**config.mk**
```make
export PLATFORM = ihp-sg13g2
export DESIGN_NAME = word_split
export DESIGN_NICKNAME = d
export VERILOG_FILES = /design/src/rtl/word_split.sv
export SDC_FILE = /design/constraint.sdc
export NUM_CORES = 1
export LEC_CHECK = 0
export BUFFER_PORTS_ARGS = -buffer_cell sg13g2_buf_2
export CORE_MARGIN = 24
export CORE_UTILIZATION = 50
export CTS_CLUSTER_DIAMETER = 60
export DETAILED_ROUTE_END_ITERATION = 7
export PLACE_DENSITY = 0.82
export SETUP_SLACK_MARGIN = 0.15
export SYNTH_ARGS = -nofsm -noshare
export SYNTH_HDL_FRONTEND = slang
export SYNTH_SLANG_ARGS = --single-unit
```
**constraint.sdc**
```tcl
create_clock -name clk -period 1.25 [get_ports clk]
set_input_delay 0 -clock clk [delete_from_list [all_inputs] [get_ports clk]]
set_output_delay 0 -clock clk [all_outputs]
set_load 0.05 [all_outputs]
```
**src/rtl/word_split.sv**
```systemverilog
// word_split: breaks 32-bit words into two 16-bit halfwords, valid/ready both sides.
// Ports: clk, reset_n | in_valid/in_ready/in_word | flush | out_valid/out_ready/out_half/out_upper/out_last | word_cnt
module word_split #(
  parameter bit HI_FIRST = 1'b1
) (
  input  logic        clk,
  input  logic        reset_n,
  input  logic        in_valid,
  output logic        in_ready,
  input  logic [31:0] in_word,
  input  logic        flush,
  output logic        out_valid,
  input  logic        out_ready,
  output logic [15:0] out_half,
  output logic        out_upper,
  output logic        out_last,
  output logic [7:0]  word_cnt
);

  typedef enum logic [1:0] {
    IDLE,
    FIRST,
    SECOND
  } state_e;

  state_e      state_q;
  logic        valid_q;
  logic [15:0] half_q;
  logic [15:0] sec_q;
  logic        upper_q;
  logic        last_q;
  logic [7:0]  cnt_q;
  logic        in_hs;

  assign in_ready = ((state_q == IDLE) ||
                     ((state_q == SECOND) && out_ready))
                    && !flush;
  assign in_hs    = in_valid && in_ready;

  assign out_valid = valid_q;
  assign out_half  = half_q;
  assign out_upper = upper_q;
  assign out_last  = last_q;
  assign word_cnt  = cnt_q;

  // The half not shown first is parked in sec_q so the
  // output registers never see in_word combinationally.
  always_ff @(posedge clk or negedge reset_n) begin
    if (!reset_n) begin
      state_q <= IDLE;
      valid_q <= 1'b0;
      half_q  <= 16'h0000;
      sec_q   <= 16'h0000;
      upper_q <= 1'b0;
      last_q  <= 1'b0;
      cnt_q   <= 8'h00;
    end else if (flush) begin
      state_q <= IDLE;
      valid_q <= 1'b0;
    end else begin
      unique case (state_q)
        IDLE: begin
          if (in_hs) begin
            state_q <= FIRST;
            valid_q <= 1'b1;
            half_q  <= HI_FIRST ? in_word[31:16]
                                : in_word[15:0];
            sec_q   <= HI_FIRST ? in_word[15:0]
                                : in_word[31:16];
            upper_q <= HI_FIRST;
            last_q  <= 1'b0;
          end
        end
        FIRST: begin
          if (out_ready) begin
            state_q <= SECOND;
            half_q  <= sec_q;
            upper_q <= !HI_FIRST;
            last_q  <= 1'b1;
          end
        end
        SECOND: begin
          if (out_ready) begin
            cnt_q <= cnt_q + 8'd1;
            if (in_hs) begin
              state_q <= FIRST;
              half_q  <= HI_FIRST ? in_word[31:16]
                                  : in_word[15:0];
              sec_q   <= HI_FIRST ? in_word[15:0]
                                  : in_word[31:16];
              upper_q <= HI_FIRST;
              last_q  <= 1'b0;
            end else begin
              state_q <= IDLE;
              valid_q <= 1'b0;
            end
          end
        end
        default: begin
          state_q <= IDLE;
          valid_q <= 1'b0;
        end
      endcase
    end
  end

endmodule

```
==> metrics.csv, run 1 <==
metric;value;unit
status;complete, no violations;
ys_types;23;
tightestPinTransition;0.230;ns
finalCritPeriodShare;0.833;
clock_skew;0.00589;ns
cts_tree;built;
grt_pass1_vias;1593;
nets;285;
h-tree-depth;3;
cts_max_path_buffers;2;
slew-limit-headroom;0.908;
ys_seq_area_frac;0.612;
first_pass_iters;4;
viasPerCell;5.58;
grt_antenna_before_repair;0;
numClockSinks;45;
grt_pass1_wl;11300;microns
synthCells;142;
die_x;133;microns
drc_errors;0;
synth_top_flop_cell;dfrbpq_1;
p_leak;0.162;uW
syn_avg_cell_area;25.4;sq um
n_tap_cell;0;
final_cell_area;0.00470;sq mm
holdCritPathClass;in2async;
die-area;0.0177;sq mm
ys_top_cells_by_count;mux2_1 (48), dfrbpq_1 (45), xnor2_1 (6);
die_height;133;microns
endpoint_kind;register;
hold_viol;0;
ioPinCount;65;
drt-initial-drc-count;65;
dp_hpwl;5720;microns
post-synth-top-count-cell;mux2_1;
crit_fanout;5;
grt_overflow;0;
final_antenna_net_count;0;
drv_fanout;0;
p_per_area;810;mW/mm^2
clk_latency;0.23;ns
dpl-instance-area;0.00422;sq mm
coreArea;0.00671;sq mm
routed_wl;7230;microns
rows;21;
synth_fp_nets;179;
ys_seq_elements;45;
slew_viol_final;0;
finalSetupViolCount;0;
clock.fmax;960;MHz
numCtsBuffers;9;
rsz0062_at_grt;false;
power;3810;uW
portBuffers;64;
gp_congestion;0.578;
areaGrowthSynthToFinish;30.5;%
synth_area;0.00360;sq mm
grt_max_degree;9;
start_util;0.537;
path_clk_slew;0.05;ns
netlist.area_leader.share;0.612;
drive_gt1_frac;0.333;
clock-root-buffer;buf_4;
tns;0;ns
critPathKind;in2reg;
required;1.36;ns
ir_worst_vdd;8380;uV
dr_total_vias;1390;
synth_area_leader_cell;dfrbpq_1;
antenna_cells;0;
crit_arrival;1.16;ns
track_usage;0.0592;
fin_crit;1.04;ns
hold-worst-slack;0.0216;ns
drv_cap;0;
synth_area_leaders;dfrbpq_1 (61%), mux2_1 (24%), xnor2_1 (2.4%), buf_8 (1.3%), and3_1 (1.1%);
yosysWarnings;1;
wl_per_cell;29.0;microns
worst_setup_path_start_kind;input pin;
-- path summary, 6_finish.rpt --
check / startpoint / depth (start not counted) / to / slack, ns
hold / removal: reset_n / 1 / word_cnt[5] / 0.02
max in group asynchronous: reset_n / 3 / sec_q[11] / 0.79
hold reg to reg: word_cnt[7] / 1 / word_cnt[7] / 0.30
setup / recovery: in_valid / 7 / out_half[14] / 0.21
min in group clk: in_word[20] / 3 / out_half[4] / 0.05
setup reg to reg: state_q[0] / 5 / out_half[14] / 0.22
-- logic make-up (layout without fill, tap and decap cells) --
kind of cell           count (synthesis)  after routing  share of synthesized area
XOR/XNOR                               8              8                     0.0322
buffers and inverters                  8            115                     0.0277
AND/OR/NAND/NOR                       27             27                     0.0700
multiplexers                          48             48                      0.242
flip-flops                            45             45                      0.612
AO/OA/AOI/OAI                          6              6                     0.0161
-- layout by cell type, fill, tap and decap left out --
master,Yosys,routed
and2_1,2,2
nand4_1,1,1
nor2_2,1,1
dlygate4sd3_1,0,19
nand2b_1,3,3
nor3_1,2,2
nor2b_2,1,1
and3_1,3,3
buf_4,2,10
nand3_1,2,2
nand2_1,4,4
inv_1,3,6
a22oi_1,2,2
buf_2,0,70
mux2_1,48,48
and4_1,1,1
nor2_1,5,5
xnor2_1,6,6
o21ai_1,2,2
buf_1,1,10
nor2b_1,2,2
dfrbpq_2,0,1
xor2_1,2,2
dfrbpq_1,45,44
a21oi_1,2,2
-- flip-flops by register name (all words and copies together), names as in the netlist --
register,flops
out_valid,1
state_q,2
word_cnt,8
sec_q,16
out_half,16
out_last,1
out_upper,1
-- stage by stage --
step	setup WS [ns]	cells	util
final	0.208	249	0.701
after global routing	0.153	249	0.701
after CTS	0.154	248	0.698
after detailed placement	0.0836	217	0.630
after global placement	0.169	217	0.630
after floorplan	0.162	142	-
-- per-layer routing --
layer,global-route usage,wire length [microns]
Metal2,0.137,3700
Metal3,0.104,3510
Metal4,0,9
Metal5,0,0
-- where the power goes --
| group | internal [uW] | switching [uW] |
|---|---|---|
| registers | 2290 | 107 |
| clock network | 272 | 307 |
| logic | 355 | 474 |
| total | 2920 | 888 |
-- timing repair --
action / 4_1_cts / 5_1_grt
endpoints found under the setup margin: 20 / 23
pin swaps: 0 / 0
hold buffers: 18 / 1
hold endpoints to repair: 19 / 1
setup buffers: 1 / 0
gates resized for setup: 4 / 3
-- final cells by class --
type                    instances  area (sq um)
clock buffers                   9           131
clock inverters                 3          16.3
fillers                       295          2010
inverters                       3          16.3
multi-input cells              89          1300
flip-flops and latches         45          2210
repair buffers                100          1030
-- critical path, stage by stage --
cell and delay, ns:
dlygate4sd3_1 0.35, buf_2 0.09, nor2b_1 0.17, a22oi_1 0.10
nor2_2 0.08, buf_1 0.16, mux2_1 0.19
No activity file was read; power rests on OpenSTA's default activity.
==> inputs of run 2 (changes only) <==
--- a/config.mk
+++ b/config.mk
@@ -5,12 +5,13 @@
 export SDC_FILE = /design/constraint.sdc
 export NUM_CORES = 1
 export LEC_CHECK = 0
+export ABC_AREA = 1
 export BUFFER_PORTS_ARGS = -buffer_cell sg13g2_buf_2
 export CORE_MARGIN = 24
-export CORE_UTILIZATION = 50
+export CORE_UTILIZATION = 47
 export CTS_CLUSTER_DIAMETER = 60
 export DETAILED_ROUTE_END_ITERATION = 7
-export PLACE_DENSITY = 0.82
+export PLACE_DENSITY = 0.81
 export SETUP_SLACK_MARGIN = 0.15
 export SYNTH_ARGS = -nofsm -noshare
 export SYNTH_HDL_FRONTEND = slang
==> constraint.sdc (replaced) <==
create_clock -name clk -period 0.9 [get_ports clk]
set_input_delay 0 -clock clk [delete_from_list [all_inputs] [get_ports clk]]
set_output_delay 0 -clock clk [all_outputs]
set_load 0.05 [all_outputs]
==> run 2 against run 1 <==
  * The flow now finishes with violations (setup timing)
  * Critical path type is now reg2reg
  * Largest cell class unchanged
  * Critical path depth unchanged
  * Final cell count grew 47%
  * Register-to-register slack got worse by 0.38 ns
  * Critical endpoint is now out_half[3]
  * Synthesized cell count grew 55%
  * Highest routed layer unchanged
  * Largest power group unchanged
  * First-iteration DRC count grew to 2.7 times the previous value
  * Flip-flop and latch count stayed put
==> metrics.csv, run 2 <==
metric;value;unit;change
grt_overflow;0;;unchanged
endpoint_kind;register;;
synth_xor_area_frac;0.0277;;-0.00451
slew-limit-headroom;0.918;;+0.0104
p_per_area;982;mW/mm^2;+21%
synth_top_flop_cell;dfrbpq_1;;
drv_fanout;0;;unchanged
crit_arrival;1.16;ns;about the same
synth_comb_area_leader;simple AND/OR/NAND/NOR gates;;
dr_total_vias;2075;;+49%
ys_types;18;;-22%
r2r_slack;-0.16;ns;-0.38 ns
critPathKind;reg2reg;;
post-synth-top-count-cell;dfrbpq_1;;
n_tap_cell;0;;unchanged
hold_viol;0;;unchanged
ir_worst_vdd;6970;uV;-17%
layout_common_cells;buf_2 (71), dfrbpq_1 (38), nor2_2 (31);;
p_leak;0.159;uW;-1.6%
layout_commonest_cell;buf_2;;
crit_path_end;out_half[3];;
synth_area_leaders;dfrbpq_1 (60%), a21oi_1 (8.4%), nor2_1 (7.1%), nand2_1 (5.2%), o21ai_1 (4.5%);;
synthCells;220;;+55%
portBuffers;64;;unchanged
routed_wl;10300;microns;+42%
finalCritPeriodShare;1.17;;
die_x;136;microns;+2.6%
final_antenna_net_count;0;;unchanged
gp_congestion;0.486;;-16%
r2r_start;state_q[1];;
fin_crit;1.06;ns;
viasPerCell;5.68;;+1.8%
slew_viol_final;0;;unchanged
die-area;0.0186;sq mm;+5.2%
syn_avg_cell_area;16.7;sq um;-34%
rr_worst_depth;7;;+2
path_clk_slew;0.05;ns;about the same
rsz0062_at_grt;true;;
track_usage;0.0678;;+0.00855
required;1.00;ns;-0.36 ns
synth_area;0.00366;sq mm;+1.7%
drc_errors;0;;unchanged
r2r_end;out_half[3];;
ys_seq_elements;45;;unchanged
drive_gt1_frac;0.468;;+0.135
grt_antenna_before_repair;0;;unchanged
numClockSinks;45;;unchanged
ys_seq_area_frac;0.602;;-0.0103
dpl-instance-area;0.00446;sq mm;+5.6%
grt_max_degree;9;;unchanged
dp_hpwl;5870;microns;+2.5%
crit_fanout;7;;+2
synth-compound-area-share;0.129;;+0.113
clock-root-buffer;buf_4;;
holdCritPathClass;in2reg;;
tightestPinTransition;0.204;ns;-0.0260 ns
synth_area_leader_cell;dfrbpq_1;;
nets;397;;+39%
h-tree-depth;3;;unchanged
drv_cap;0;;unchanged
multi_input_area;0.00145;sq mm;+12%
clock.fmax;947;MHz;
antenna_cells;0;;unchanged
wl_per_cell;28.2;microns;-3.0%
synth.mux.area_fraction;0;;-0.242
final_cell_area;0.00584;sq mm;+24%
grt_pass1_vias;1963;;+23%
coreArea;0.00730;sq mm;+8.9%
fin_ws;-0.156;ns;-0.365 ns
power;5730;uW;+51%
finalSetupViolCount;43;;+43
ys_top_cells_by_count;dfrbpq_1 (45), nor2_1 (36), a21oi_1 (34);;
cts_max_path_buffers;2;;unchanged
die_height;136;microns;+2.6%
clock_skew;0.0106;ns;+0.00467 ns
fillers;244;;-17%
yosysWarnings;1;;unchanged
cts_tree;built;;
ioPinCount;65;;unchanged
rows;22;;+4.8%
grt_pass1_wl;13400;microns;+19%
cp-startpoint;state_q[1];;
regArea;0.00222;sq mm;+0.49%
clk_latency;0.23;ns;about the same
status;finished with violations;;
start_util;0.501;;-0.0356
netlist.area_leader.share;0.602;;-0.0103
worst_setup_path_start_kind;register;;
drt-initial-drc-count;177;;+170%
numCtsBuffers;9;;unchanged
violations;setup timing;;
synth_fp_nets;257;;+44%
first_pass_iters;4;;unchanged
areaGrowthSynthToFinish;59.3;%;
yosys.area_share.simple;0.173;;+0.103
==> run 2: changes by cell type in the layout (fill, tap and decap cells not counted), moves of 10 or more <==
| cell | delta |
|---|---|
| nand2_1 | +18 |
| dlygate4sd3_1 | +10 |
| a21oi_1 | +14 |
| a21oi_2 | +18 |
| buf_1 | +12 |
| buf_8 | +15 |
| nor2_2 | +30 |
| o21ai_1 | +16 |
| inv_1 | +20 |
| mux2_1 | -48 |
==> run 2: layer usage <==
metal,vias to the layer above,track usage,wire (microns)
Metal2,970,0.197,5950
Metal1,1023,-,-
Metal4,0,0.00177,636
Metal5,-,0,0
Metal3,82,0.0864,3690
==> run 2: area by class of cell <==
type                            count  area share
Clock buffer                       13      0.0274
Multi-Input combinational cell    140       0.248
Timing Repair Buffer              139       0.316
Clock inverter                      3     0.00280
Inverter                           25      0.0258
Sequential cell                    45       0.380
==> run 2: cell families (layout without fill, tap and decap cells) <==
logic type,count (synthesis),in the layout
flops,45,45
xor+xnor,7,7
simple gates,81,81
buf+inv,35,180
compound gates,52,52
==> run 2: through the flow <==
| stage | setup WS, ns | setup TNS [ns] | cells | hold slack (ns) | util |
|---|---|---|---|---|---|
| floorplan | -0.0986 | -2.64 | 220 | 0.0814 | - |
| CTS | -0.0232 | -0.136 | 355 | 0.000564 | 0.740 |
| global route | -0.228 | -7.00 | 365 | -0.00808 | 0.799 |
| detailed placement | -0.0201 | -0.128 | 303 | 0.171 | 0.611 |
| finish | -0.156 | -4.05 | 365 | 0.00679 | 0.799 |
| global placement | 0.0105 | 0 | 303 | 0.176 | 0.611 |
==> run 2: where the power goes <==
part | switching [uW] | internal, uW | total (uW)
clock network | 478 | 428 | 906
logic | 924 | 598 | 1520
registers | 154 | 3150 | 3300
==> run 2: worst max-delay path: stages (launching register included) <==
cell and delay, ns:
dfrbpq_2 0.21, buf_1 0.08, nor2b_2 0.07, nand3_1 0.16, nand2_2 0.18, buf_8 0.13
nor2_2 0.04, a21oi_2 0.07
==> run 2: how the worst min path moves through the flow <==
stage,start,to,slack [ns],depth (start not counted)
floorplan,out_ready,state_q[0],0.08,1
global placement,in_word[14],sec_q[14],0.18,3
detailed placement,out_ready,state_q[0],0.17,2
CTS,reset_n,out_upper,0.0006,1
global route,flush,state_q[1],-0.008,4
finish,flush,state_q[1],0.007,4
==> run 2: timing repair <==
| action | 4_1_cts | 5_1_grt |
|---|---|---|
| hold endpoints to repair | 27 | 2 |
| endpoints found under the setup margin | 45 | 46 |
| hold buffers | 27 | 2 |
| resized for setup | 43 | 53 |
| setup buffers | 9 | 8 |
| pin swaps | 3 | 5 |
